`src/rtl/ac97_pkg.sv`:
```
// ---------------------------------------------------------------------------
// ac97_pkg
// Shared constants and helpers for the AC'97 link framer.
//   - Frame geometry: FRAME_BITS, TAG_BITS, SLOT_BITS and slot bit offsets.
//   - Tag bit positions within slot 0.
//   - build_out_frame(): assembles one outgoing 256-bit frame.
// Frame bit n (n=0 is the first bit on the wire) is stored at vector index
// FRAME_BITS-1-n, so a frame vector shifts out MSB first.
// ---------------------------------------------------------------------------
package ac97_pkg;

    localparam int FRAME_BITS = 256;
    localparam int TAG_BITS   = 16;
    localparam int SLOT_BITS  = 20;

    localparam int SLOT1_OFS  = 16;
    localparam int SLOT2_OFS  = 36;
    localparam int SLOT3_OFS  = 56;
    localparam int SLOT4_OFS  = 76;

    localparam int TAG_FRAME  = 15;
    localparam int TAG_CMD_A  = 14;
    localparam int TAG_CMD_D  = 13;
    localparam int TAG_LEFT   = 12;
    localparam int TAG_RIGHT  = 11;

    localparam logic [7:0] BIT_LAST  = 8'd255;
    localparam logic [7:0] SYNC_BITS = 8'd16;

    typedef logic [FRAME_BITS-1:0] frame_t;
    typedef logic [SLOT_BITS-1:0]  slot_t;

    // Outgoing frame: tag, command address/data, PCM pair, remaining slots zero.
    // Data bits go out regardless of their valid flag; only the tag reflects validity.
    function automatic frame_t build_out_frame(
        input logic        cmd_v,
        input logic        left_v,
        input logic        right_v,
        input logic [7:0]  addr,
        input logic [15:0] data,
        input slot_t       left,
        input slot_t       right
    );
        frame_t                f;
        logic [TAG_BITS-1:0]   tag;
        tag            = {TAG_BITS{1'b0}};
        tag[TAG_FRAME] = 1'b1;
        tag[TAG_CMD_A] = cmd_v;
        tag[TAG_CMD_D] = cmd_v;
        tag[TAG_LEFT]  = left_v;
        tag[TAG_RIGHT] = right_v;
        f = {FRAME_BITS{1'b0}};
        f[FRAME_BITS-1 -: TAG_BITS]              = tag;
        f[FRAME_BITS-1-SLOT1_OFS -: SLOT_BITS]   = {addr, 12'h000};
        f[FRAME_BITS-1-SLOT2_OFS -: SLOT_BITS]   = {data, 4'h0};
        f[FRAME_BITS-1-SLOT3_OFS -: SLOT_BITS]   = left;
        f[FRAME_BITS-1-SLOT4_OFS -: SLOT_BITS]   = right;
        return f;
    endfunction

endpackage

```
`src/rtl/ac97_frame_timer.sv`:
```
// ---------------------------------------------------------------------------
// ac97_frame_timer
// Free-running 8-bit bit counter for the AC'97 frame, plus registered SYNC
// and the one-cycle ready strobe.
// Ports:
//   i_clk        in   bit clock
//   i_reset      in   synchronous active-high reset (counter parks at 255)
//   o_sync       out  high while the current bit is in the tag slot (n<16)
//   o_ready      out  high in the cycle with bit_count==255 (never right after reset)
//   o_frame_end  out  combinational: current bit_count==255, next edge is the frame latch
// ---------------------------------------------------------------------------
module ac97_frame_timer
    import ac97_pkg::*;
(
    input  logic i_clk,
    input  logic i_reset,
    output logic o_sync,
    output logic o_ready,
    output logic o_frame_end
);

    logic [7:0] r_bit_count;
    logic [7:0] w_next_count;
    logic       r_sync;
    logic       r_ready;

    // 8-bit arithmetic wraps 255->0 on its own; there is no idle state.
    assign w_next_count = r_bit_count + 8'd1;

    // Bit counter and the registered sync/ready decoded from the next count.
    always_ff @(posedge i_clk) begin
        if (i_reset) begin
            r_bit_count <= BIT_LAST;
            r_sync      <= 1'b0;
            r_ready     <= 1'b0;
        end else begin
            r_bit_count <= w_next_count;
            r_sync      <= (w_next_count < SYNC_BITS);
            r_ready     <= (w_next_count == BIT_LAST);
        end
    end

    assign o_sync      = r_sync;
    assign o_ready     = r_ready;
    assign o_frame_end = (r_bit_count == BIT_LAST);

endmodule

```
`src/rtl/ac97_link_frame.sv`:
```
// ---------------------------------------------------------------------------
// ac97_link_frame
// AC'97 link framer: latches one register command and one PCM sample pair per
// 256-bit frame, serialises them on sdata_out with sync, deserialises the
// codec's sdata_in frame and publishes its status/PCM slots.
// Ports:
//   clock, reset                     bit clock, synchronous active-high reset
//   ready                            frame strobe (bit_count==255)
//   command_address/data/valid       register command for slots 1/2
//   left_data/valid, right_data/valid playback samples for slots 3/4
//   sync, sdata_out                  outgoing link, MSB first
//   sdata_in                         incoming link
//   codec_ready                      input tag[15] of last completed frame
//   status_data                      input slot2[19:4], last frame with tag[13]
//   left_in_data, right_in_data      input slots 3/4, last frame with tag[12]/[11]
// ---------------------------------------------------------------------------
module ac97_link_frame
    import ac97_pkg::*;
(
    input  logic        clock,
    input  logic        reset,
    output logic        ready,
    input  logic [7:0]  command_address,
    input  logic [15:0] command_data,
    input  logic        command_valid,
    input  logic [19:0] left_data,
    input  logic        left_valid,
    input  logic [19:0] right_data,
    input  logic        right_valid,
    output logic        sync,
    output logic        sdata_out,
    input  logic        sdata_in,
    output logic        codec_ready,
    output logic [15:0] status_data,
    output logic [19:0] left_in_data,
    output logic [19:0] right_in_data
);

    logic                  w_frame_end;
    frame_t                w_out_frame;
    frame_t                w_in_frame;
    logic                  w_unused_in;

    // Bit 0 of a frame goes straight into r_sdata_out at the latch edge,
    // so the shifter only has to hold the remaining 255 bits.
    logic [FRAME_BITS-2:0] r_out_shift;
    logic                  r_sdata_out;
    logic [FRAME_BITS-2:0] r_in_shift;
    logic                  r_codec_ready;
    logic [15:0]           r_status_data;
    logic [19:0]           r_left_in_data;
    logic [19:0]           r_right_in_data;

    ac97_frame_timer u_timer (
        .i_clk       (clock),
        .i_reset     (reset),
        .o_sync      (sync),
        .o_ready     (ready),
        .o_frame_end (w_frame_end)
    );

    assign w_out_frame = build_out_frame(command_valid, left_valid, right_valid,
                                         command_address, command_data,
                                         left_data, right_data);

    // The bit being sampled at the latch edge is bit 255 of the input frame,
    // so the completed frame is the shifter plus the live sdata_in.
    assign w_in_frame  = {r_in_shift, sdata_in};

    // Slot 1, the low status nibble and slots 5..12 are not published.
    assign w_unused_in = ^w_in_frame;

    // Outgoing shifter, incoming shifter and frame-boundary status update.
    always_ff @(posedge clock) begin
        if (reset) begin
            r_out_shift     <= {(FRAME_BITS-1){1'b0}};
            r_sdata_out     <= 1'b0;
            r_in_shift      <= {(FRAME_BITS-1){1'b0}};
            r_codec_ready   <= 1'b0;
            r_status_data   <= 16'h0000;
            r_left_in_data  <= 20'h00000;
            r_right_in_data <= 20'h00000;
        end else begin
            r_in_shift <= w_in_frame[FRAME_BITS-2:0];
            if (w_frame_end) begin
                r_sdata_out   <= w_out_frame[FRAME_BITS-1];
                r_out_shift   <= w_out_frame[FRAME_BITS-2:0];
                r_codec_ready <= w_in_frame[FRAME_BITS-TAG_BITS+TAG_FRAME];
                if (w_in_frame[FRAME_BITS-TAG_BITS+TAG_CMD_D]) begin
                    r_status_data <= w_in_frame[FRAME_BITS-1-SLOT2_OFS -: 16];
                end else begin
                    r_status_data <= r_status_data;
                end
                if (w_in_frame[FRAME_BITS-TAG_BITS+TAG_LEFT]) begin
                    r_left_in_data <= w_in_frame[FRAME_BITS-1-SLOT3_OFS -: SLOT_BITS];
                end else begin
                    r_left_in_data <= r_left_in_data;
                end
                if (w_in_frame[FRAME_BITS-TAG_BITS+TAG_RIGHT]) begin
                    r_right_in_data <= w_in_frame[FRAME_BITS-1-SLOT4_OFS -: SLOT_BITS];
                end else begin
                    r_right_in_data <= r_right_in_data;
                end
            end else begin
                r_sdata_out <= r_out_shift[FRAME_BITS-2];
                r_out_shift <= {r_out_shift[FRAME_BITS-3:0], 1'b0};
            end
        end
    end

    assign sdata_out     = r_sdata_out;
    assign codec_ready   = r_codec_ready;
    assign status_data   = r_status_data;
    assign left_in_data  = r_left_in_data;
    assign right_in_data = r_right_in_data;

endmodule
```
`config.mk`:
```
export PLATFORM = ihp-sg13g2
export DESIGN_NAME = ac97_link_frame
export DESIGN_NICKNAME = d
export VERILOG_FILES = /design/src/rtl/ac97_pkg.sv /design/src/rtl/ac97_frame_timer.sv /design/src/rtl/ac97_link_frame.sv
export SDC_FILE = /design/constraint.sdc
export NUM_CORES = 1
export LEC_CHECK = 0
export BUFFER_PORTS_ARGS = -buffer_cell sg13g2_buf_2
export CAP_MARGIN = 10
export CORE_UTILIZATION = 60
export CTS_BUF_LIST = sg13g2_buf_8
export DETAILED_ROUTE_END_ITERATION = 8
export PLACE_DENSITY = 0.95
export REMOVE_ABC_BUFFERS = 1
export SYNTH_ARGS = -nofsm -noshare
export SYNTH_HDL_FRONTEND = slang
export SYNTH_SLANG_ARGS = --single-unit
```
`constraint.sdc`:
```
create_clock -name clock -period 2.6 [get_ports clock]
set_clock_uncertainty 0.05 [all_clocks]
set_input_delay 0.13 -clock clock [delete_from_list [all_inputs] [get_ports clock]]
set_output_delay 0.13 -clock clock [all_outputs]
set_load 0.02 [all_outputs]
```
* Word level (Yosys, flattened, before mapping) *
Index checks and enable logic that the tools add are counted.

word-level totals
  register bits after elaboration = 578
  input port bits = 70
  logic and storage cells = 21

cells by class
  add/sub/neg operators = 1
  order comparisons = 1
  equality and inequality tests = 2
  muxes and demuxes = 2
  reductions and logical operators = 4

operators with widths
  kind                                                 count
  two-way mux 255 bit                                  1
  == test 8 bit (second input constant)                2
  adder 8 x 1 -> 8 bit (second input constant)         1
  < comparator 8 x 5 -> 1 bit (second input constant)  1
  AND reduction 2 bit                                  3
  OR reduction 2 bit                                   1
  two-way mux 1 bit                                    1

* Longest topological paths before layout *
Gate-level depths: netlist of run 1.

  depth in word-level cells = 2
  mapped depth = 7
  mapped depth without buffers = 3

* Cells and area by module *
Synthesis of run 1 repeated with hierarchy kept, for this count alone.

unflattened totals
  cell total of the unflattened synthesis = 1,126
  area, all modules = 28,350.0 µm²

modules (own cells, without submodules)
  module            times used  cells each  area an instance (µm²)  sequential area each (µm²)
  ac97_link_frame   1           1,082       27,533.5                19,987.4
  ac97_frame_timer  1           44          816.5                   489.9

* Worst setup path after synthesis of run 1 *
Ideal clock, no wire load.

  path kind = reg2reg
  start = reg u_timer.r_bit_count[0]
  end = reg r_status_data[10] (netlist: status_data[10])
  setup time = 0.118 ns
  arrival time = 0.908 ns
  data required time = 2.432 ns
  setup slack = 1.524 ns
  cell stages (with the launch flop) = 8
  path buffers = 4
  clock period less this slack = 1.076 ns
  cell sequence = dfrbpq_1 > buf_8 > and4_1 > buf_4 > nand3_1 > buf_4 > buf_8 > mux2_1

between the ends
  longest elaborated chain between the ends = 2

RTL lines
  element                        RTL line                RTL
  start, declared                ac97_frame_timer.sv:22  logic [7:0] r_bit_count;
  start signal, assigned         ac97_frame_timer.sv:37  r_bit_count <= w_next_count;
  == test 8 bit                  ac97_frame_timer.sv:45  assign o_frame_end = (r_bit_count == BIT_LAST);
  AND reduction 2 bit (no line)  -
  end signal, assigned           ac97_link_frame.sv:90   r_status_data <= w_in_frame[FRAME_BITS-1-SLOT2_OFS -: 16];
  end signal, assigned           ac97_link_frame.sv:92   r_status_data <= r_status_data;
  end, declared                  ac97_link_frame.sv:50   logic [15:0] r_status_data;

Every way passes these cells.
A chain may end at the register's enable or synchronous reset.

* Final worst setup path of run 1 *
  start = reg u_timer.r_bit_count[7]
  end = reg r_out_shift[167]

between the ends
  longest elaborated chain between the ends = 2

RTL lines
  element               RTL line                RTL
  == test 8 bit         ac97_frame_timer.sv:45
  two-way mux 255 bit   ac97_link_frame.sv:85   if (w_frame_end) begin
  end signal, assigned  ac97_link_frame.sv:76   r_out_shift <= {(FRAME_BITS-1){1'b0}};
  end signal, assigned  ac97_link_frame.sv:87   r_out_shift <= w_out_frame[FRAME_BITS-2:0];
  end signal, assigned  ac97_link_frame.sv:106  r_out_shift <= {r_out_shift[FRAME_BITS-3:0], 1'b0};
  end, declared         ac97_link_frame.sv:46   logic [FRAME_BITS-2:0] r_out_shift;

Every way passes these cells.

==> summary.md, run 1 <==
| Metric | Value |
|---|---|
| Buf/Inv on CP | `5` |
| Required @ worst endpoint | `2.71 ns` |
| DR vias/cell | `5.44` |
| Setup WS pre-CTS | `0.829 ns` |
| Worst path cell trace | `and4_1, buf_1, buf_1, buf_1, buf_1, buf_1, nand3_1, a21oi_1` |
| CP peak stage delay | `0.27 ns` |
| Status | `completed` |
| CTS Sinks | `418` |
| Placement Cell Area | `0.0319 mm2` |
| Via count | `10100` |
| Power per cell area | `382 mW/mm2` |
| Avg WL per Cell | `27.5 um` |
| Core Region | `0.0453 mm2` |
| Max Fclk | `511 MHz` |
| RSZ-0062 raised after global routing | `no` |
| GRT Util Overall | `0.108` |
| Top Layer Used | `Metal5` |
| Syn avg cell area | `24.2 um2` |
| CTS tree | `done` |
| Vias in the first global route | `10400` |
| Final hold vios | `0` |
| RD Place Congestion | `0.489` |
| Largest net degree at the start of global routing | `9` |
| Metal4 Wirelength | `3990 um` |
| Metal3 wire length | `18800 um` |
| Antenna-violating nets left | `0` |
| Die X | `249 um` |
| Synth warn | `1` |
| First-pass GRT wire length | `77500 um` |
| Area Overhead vs Synth | `24.9%` |
| Die Y | `249 um` |
| Slew headroom | `0.794` |
| Setup repair bufs after CTS | `0` |
| Sequential area share after synthesis | `0.742` |
| CP Data Arrival Time | `2.06 ns` |
| N_diodes | `0` |
| Pwr Total | `13.2 mW` |
| Yosys cell types | `23` |
| Period utilisation layout | `0.752` |
| Slowest cell on the critical path | `and4_1` |
| Mapped Cells | `1142` |
| Tapcells inserted | `0` |
| Number of buffers added on ports | `129` |
| Maxcap violations | `0` |
| Initial antenna violation count | `0` |
| Row count | `56` |
| Pins over their fanout limit | `0` |
| Initial core utilization | `0.609` |
| DP HPWL | `31300 um` |
| Family with the most delay on the worst path | `buffers and inverters` |
| Hold Worst Slack | `0.0377 ns` |
| Main synth FF type | `dfrbpq_1` |
| Post-Syn Area | `0.0276 mm2` |
| 1st-iter DRT viols | `772` |
| DRC | `0` |
| Post-layout min period | `1.96 ns` |
| Die Footprint | `0.0622 mm2` |
| Share of cells above drive strength 1 | `0.106` |
| H-tree depth | `3` |
| DR pass1 iterations | `5` |
| Metal2 wire length | `28100 um` |
| Largest fanout on the critical path | `8` |
| Root buffer cell | `buf_8` |
| Final net count | `1918` |
| Final Worst Setup Slack | `0.644 ns` |
| Hold_buf cts | `64` |
| TritonCTS Buffers | `62` |
| Endpoint class of the critical path | `flip-flop` |
| Latest clock arrival within the worst-skew pair | `0.31 ns` |
| Crit-path most repeated cell | `buf_1` |
| Fill cell count | `1579` |
| Yosys reg bits | `418` |
| Tightest Pin Transition | `0.517 ns` |
| WL final | `51000 um` |
| Post-route cell area | `0.0345 mm2` |
| Ports | `130` |
| Worst-path clk slew | `0.03 ns` |
| Maximum vdd drop | `7.22 mV` |
| Setup Viol. Count Final | `0` |
| Slew Limit Fails | `0` |
| Bufs on Longest Clock Path | `3` |
| PostCTS Resize Cnt | `0` |
| GRT overflow | `0` |
| Lkg Pwr | `931 nW` |
| Hold Crit Class | `input port to flip-flop` |
| Setup CP Type | `flip-flop to flip-flop` |
| Worst setup SP type | `flip-flop` |
[worst register-to-register path, delay by kind of cell, from the launching register on]
family          cells  stage delay (ns)
buf+inv             5             0.96
simple gates        2             0.42
flops               1             0.25
compound gates      1             0.14
[logic make-up (layout without fill, tap and decap cells)]
family                    after synthesis  in the layout  share of synthesized area
AOI/OAI and AO/OA                     145            145                     0.0478
other                                   1            418                   0.000263
buffers and inverters                  88            379                     0.0293
DFF                                   418            418                      0.742
and+or+nand+nor                       431            431                      0.142
xor gates and xnor gates                2              2                    0.00105
muxes                                  57             57                     0.0375
[layout by cell type, fill, tap and decap left out, types with 2 or more instances in the layout]
master	Yosys	layout
dfrbpq_1	418	418
o21ai_1	71	71
buf_2	23	130
nor4_1	2	2
nand2_1	6	6
nand4_1	3	3
tiehi	1	418
dlygate4sd3_1	0	65
nor2b_1	312	312
and2_1	29	29
buf_8	4	65
and4_1	3	3
or2_1	2	2
mux2_1	57	57
a21oi_1	73	73
buf_1	51	117
nand3_1	72	72
[layout make-up]
| class | count | area, um2 | area share |
|---|---|---|---|
| Inverter | 1 | 5.44 | 0.000158 |
| Clock buffer | 65 | 1530 | 0.0445 |
| Tie cell | 418 | 3030 | 0.0880 |
| Multi-Input combinational cell | 635 | 6310 | 0.183 |
| Clock inverter | 1 | 18.1 | 0.000526 |
| Sequential cell | 418 | 20500 | 0.594 |
| Timing Repair Buffer | 312 | 3090 | 0.0897 |
[registers in the layout (all words and copies together), names as in the netlist]
signal               cells
right_in_data           20
codec_ready              1
r_in_shift             255
sdata_out                1
u_timer.o_ready          1
u_timer.o_sync           1
left_in_data            20
u_timer.r_bit_count      8
status_data             16
r_out_shift             95
[path summary, 6_finish.rpt]
check                                    start                           to  slack, ns  cells after the start
max          u_timer.r_bit_count[7]$_SDFF_PP1_  r_out_shift[167]$_SDFF_PP0_       0.64                      8
max reg2reg  u_timer.r_bit_count[7]$_SDFF_PP1_  r_out_shift[167]$_SDFF_PP0_       0.64                      8
min                            command_data[3]  r_out_shift[207]$_SDFF_PP0_       0.04                      3
min reg2reg         r_in_shift[142]$_SDFF_PP0_   r_in_shift[143]$_SDFF_PP0_       0.21                      1
[metal layers]
layer,vias to the layer above,track usage
Metal4,6,0.0185
Metal3,420,0.139
Metal1,5078,-
Metal2,4568,0.291
Metal5,-,0
[Yosys cell counts (2+ instances only)]
master,number,area (um2)
buf_4,9,131
or2_1,2,18.1
buf_8,4,94.3
mux2_1,57,1030
and4_1,3,43.5
buf_2,23,209
nor2b_1,312,2830
buf_1,51,370
and2_1,29,263
a21oi_1,73,662
nor4_1,2,21.8
nand2_1,6,43.5
dfrbpq_1,418,20500
nand3_1,72,653
o21ai_1,71,644
nand4_1,3,32.7
[through the flow]
| step | utilization | std cells | TNS (ns) |
|---|---|---|---|
| after global placement | 0.703 | 1719 | 0 |
| after global routing | 0.761 | 1850 | 0 |
| after CTS | 0.760 | 1849 | 0 |
| after floorplan | - | 1472 | -8.04 |
| final | 0.761 | 1850 | 0 |
| after detailed placement | 0.703 | 1719 | 0 |
[power by group]
group / switching, mW / internal (mW)
logic: 0.608 / 0.248
clock network: 1.53 / 1.85
registers: 0.0550 / 8.89
(Power assumes the default switching activity.)
==> run 2: changes to the inputs <==
Settings changed: ABC_AREA set to 1, CORE_UTILIZATION 60 to 53, PLACE_DENSITY 0.95 to 0.9.
Clock period 2.6 ns to 1.6 ns, I/O delays scaled along.
==> summary.md, run 2 <==
| Metric | Value |
|---|---|
| Top Layer Used | `Metal4 (was Metal5)` |
| Xor and xnor area share after synthesis | `0.00157 (was 0.00105)` |
| Lkg Pwr | `1300 nW (was 931 nW)` |
| Post-route cell area | `0.0350 mm2 (was 0.0345 mm2)` |
| Setup WS pre-CTS | `0.00425 ns (was 0.829 ns)` |
| Number of buffers added on ports | `129 (unchanged)` |
| Final Util | `0.675 (was 0.761)` |
| Slew Limit Fails | `0 (unchanged)` |
| Maximum vdd drop | `7.06 mV (was 7.22 mV)` |
| Period utilisation layout | `0.929 (was 0.752)` |
| Worst hold path startpoint | `r_in_shift[152]$_SDFF_PP0_ (was command_data[3])` |
| Sequential area share after synthesis | `0.738 (was 0.742)` |
| N_diodes | `0 (unchanged)` |
| CTS tree | `done (unchanged)` |
| Die Y | `264 um (was 249 um)` |
| Final net count | `2095 (was 1918)` |
| Vias in the first global route | `10300 (was 10400)` |
| 1st-iter DRT viols | `369 (was 772)` |
| Synth warn | `1 (unchanged)` |
| Post-synthesis simple-gate area fraction | `0.186 (was 0.142)` |
| H-tree depth | `3 (unchanged)` |
| TritonCTS Buffers | `62 (unchanged)` |
| Maxcap violations | `0 (unchanged)` |
| Cell with the most instances after synthesis | `dfrbpq_1 (unchanged)` |
| Mux cell area share after synthesis | `0 (was 0.0375)` |
| Mapped Cells | `1301 (was 1142)` |
| Final hold vios | `0 (unchanged)` |
| Required @ worst endpoint | `1.71 ns (was 2.71 ns)` |
| Largest fanout on the critical path | `8 (unchanged)` |
| Post-Syn Area | `0.0278 mm2 (was 0.0276 mm2)` |
| DRC | `0 (unchanged)` |
| Bufs on Longest Clock Path | `3 (unchanged)` |
| Yosys cell types | `21 (was 23)` |
| Largest net degree at the start of global routing | `9 (unchanged)` |
| Setup CP Type | `flip-flop to flip-flop (unchanged)` |
| CTS Sinks | `418 (unchanged)` |
| GRT overflow | `0 (unchanged)` |
| Slowest cell on the critical path | `dfrbpq_1 (was and4_1)` |
| Yosys reg bits | `418 (unchanged)` |
| Area leader, netlist | `dfrbpq_1 (unchanged)` |
| Synth top area share | `0.738 (was 0.742)` |
| Placement Cell Area | `0.0322 mm2 (was 0.0319 mm2)` |
| Slew headroom | `0.922 (was 0.794)` |
| Post-layout min period | `1.49 ns (was 1.96 ns)` |
| Tightest Pin Transition | `0.196 ns (was 0.517 ns)` |
| DP HPWL | `30000 um (was 31300 um)` |
| Family with the most delay on the worst path | `simple AND/OR/NAND/NOR gates (was buffers and inverters)` |
| Hold Worst Slack | `0.205 ns (was 0.0377 ns)` |
| Largest register by flop count | `r_in_shift (unchanged)` |
| Ports | `130 (unchanged)` |
| Tapcells inserted | `0 (unchanged)` |
| Pwr Total | `20.9 mW (was 13.2 mW)` |
| Initial antenna violation count | `0 (unchanged)` |
| GRT Util Overall | `0.0826 (was 0.108)` |
| Metal3 wire length | `16900 um (was 18800 um)` |
| Pins over their fanout limit | `0 (unchanged)` |
| Syn avg cell area | `21.3 um2 (was 24.2 um2)` |
| Commonest non-fill, non-tap cells in the layout | `418 x tiehi, 417 x dfrbpq_1, 284 x nor2b_1 (was 418 x dfrbpq_1, 418 x tiehi, 312 x nor2b_1)` |
| RD Place Congestion | `0.531 (was 0.489)` |
| Worst setup SP type | `flip-flop (unchanged)` |
| Fill cell count | `2162 (was 1579)` |
| Share of cells above drive strength 1 | `0.114 (was 0.106)` |
| Synth top area cells | `dfrbpq_1 74%, nor2b_1 9.3%, nand2_1 3.5% (was dfrbpq_1 74%, nor2b_1 10%, mux2_1 3.7%)` |
| Status | `completed (unchanged)` |
| Hold Crit Class | `flip-flop to flip-flop (was input port to flip-flop)` |
| Worst-path clk slew | `0.03 ns (about the same)` |
| Via count | `9647 (was 10100)` |
| Critical path origin | `u_timer.r_bit_count[1]$_SDFF_PP1_ (was u_timer.r_bit_count[7]$_SDFF_PP1_)` |
| Post-synth top cells | `418 x dfrbpq_1, 284 x nor2b_1, 134 x nand2_1 (was 418 x dfrbpq_1, 312 x nor2b_1, 73 x a21oi_1)` |
| Metal2 wire length | `25500 um (was 28100 um)` |
| Setup Viol. Count Final | `0 (unchanged)` |
| WL final | `43500 um (was 51000 um)` |
| CP Data Arrival Time | `1.60 ns (was 2.06 ns)` |
| Latest clock arrival within the worst-skew pair | `0.30 ns (was 0.31 ns)` |
| Endpoint class of the critical path | `flip-flop (unchanged)` |
| Area Overhead vs Synth | `26.0% (was 24.9%)` |
| Root buffer cell | `buf_8 (unchanged)` |
| Worst path cell trace | `nand2_2, nor2_2, nand3_1, nor3_2, buf_2, nand2_2, buf_8, buf_4, buf_2, o21ai_1 (was and4_1, buf_1, buf_1, buf_1, buf_1, buf_1, nand3_1, a21oi_1)` |
| First-pass GRT wire length | `68900 um (was 77500 um)` |
| Max FFs per register | `255 (unchanged)` |
| Final Worst Setup Slack | `0.114 ns (was 0.644 ns)` |
| Main synth FF type | `dfrbpq_1 (unchanged)` |
| Post-route non-filler standard cell count | `2027 (was 1850)` |
| Setup TNS | `0 ns (unchanged)` |
| Inst Count DP | `1889 (was 1719)` |
| Antenna-violating nets left | `0 (unchanged)` |
| Main combinational cell family by area after synthesis | `simple AND/OR/NAND/NOR gates (unchanged)` |
| Regs by FF count | `r_in_shift (255), r_out_shift (95) (unchanged)` |
| Die X | `264 um (was 249 um)` |
| Initial core utilization | `0.536 (was 0.609)` |
| CP peak stage delay | `0.22 ns (was 0.27 ns)` |
| Commonest non-fill, non-tap cell in the layout | `tiehi` |
| Metal4 Wirelength | `1090 um (was 3990 um)` |
| Row count | `60 (was 56)` |
| Critical R2R Launch | `u_timer.r_bit_count[1]$_SDFF_PP1_ (was u_timer.r_bit_count[7]$_SDFF_PP1_)` |
| Avg WL per Cell | `21.5 um (was 27.5 um)` |
| DR pass1 iterations | `4 (was 5)` |
| Buf/Inv on CP | `4 (was 5)` |
| Core Region | `0.0518 mm2 (was 0.0453 mm2)` |
| Die Footprint | `0.0696 mm2 (was 0.0622 mm2)` |
| DR vias/cell | `4.76 (was 5.44)` |
| Power per cell area | `597 mW/mm2 (was 382 mW/mm2)` |
| Post-synthesis compound-gate area fraction | `0.0235 (was 0.0478)` |
| Max Fclk | `673 MHz (was 511 MHz)` |
## run 2: cell type report
cell class / instances / area (um2) / share of cell area
Clock buffer: 65 / 1530 / 0.0438
Clock inverter: 1 / 18.1 / 0.000519
Inverter: 130 / 708 / 0.0202
Multi-Input combinational cell: 679 / 5850 / 0.167
Sequential cell: 418 / 20500 / 0.586
Tie cell: 418 / 3030 / 0.0868
Timing Repair Buffer: 316 / 3340 / 0.0956
## run 2: path summary, 6_finish.rpt
kind	cells past startpoint	to	slack [ns]
max	10	r_out_shift[187]$_SDFF_PP0_	0.11
min	1	r_in_shift[153]$_SDFF_PP0_	0.20
max reg2reg	10	r_out_shift[187]$_SDFF_PP0_	0.11
min reg2reg	1	r_in_shift[153]$_SDFF_PP0_	0.20
## run 2: repair_timing
action / in CTS / in global routing
hold buffers: 69 / 0
resized for setup: 0 / 5
setup endpoints to repair: 1 / 28
pin swaps: 1 / 2
hold endpoints to repair: 73 / 0
setup buffers: 2 / 1
## run 2: cells by family after synthesis
family,count (synthesis)
buffers and inverters,203
XOR/XNOR,3
other,1
AND/OR/NAND/NOR,604
flip-flops,418
AO/OA/AOI/OAI,72
## run 2: where the power goes
part	internal [mW]	switching (mW)
sequential	14.4	0.0594
combinational	0.377	0.568
clock	3.00	2.42
## run 2: metal layers
metal | global-route usage | vias up
Metal5 | 0 | -
Metal4 | 0.00403 | 0
Metal3 | 0.116 | 166
Metal2 | 0.221 | 4141
Metal1 | - | 5340
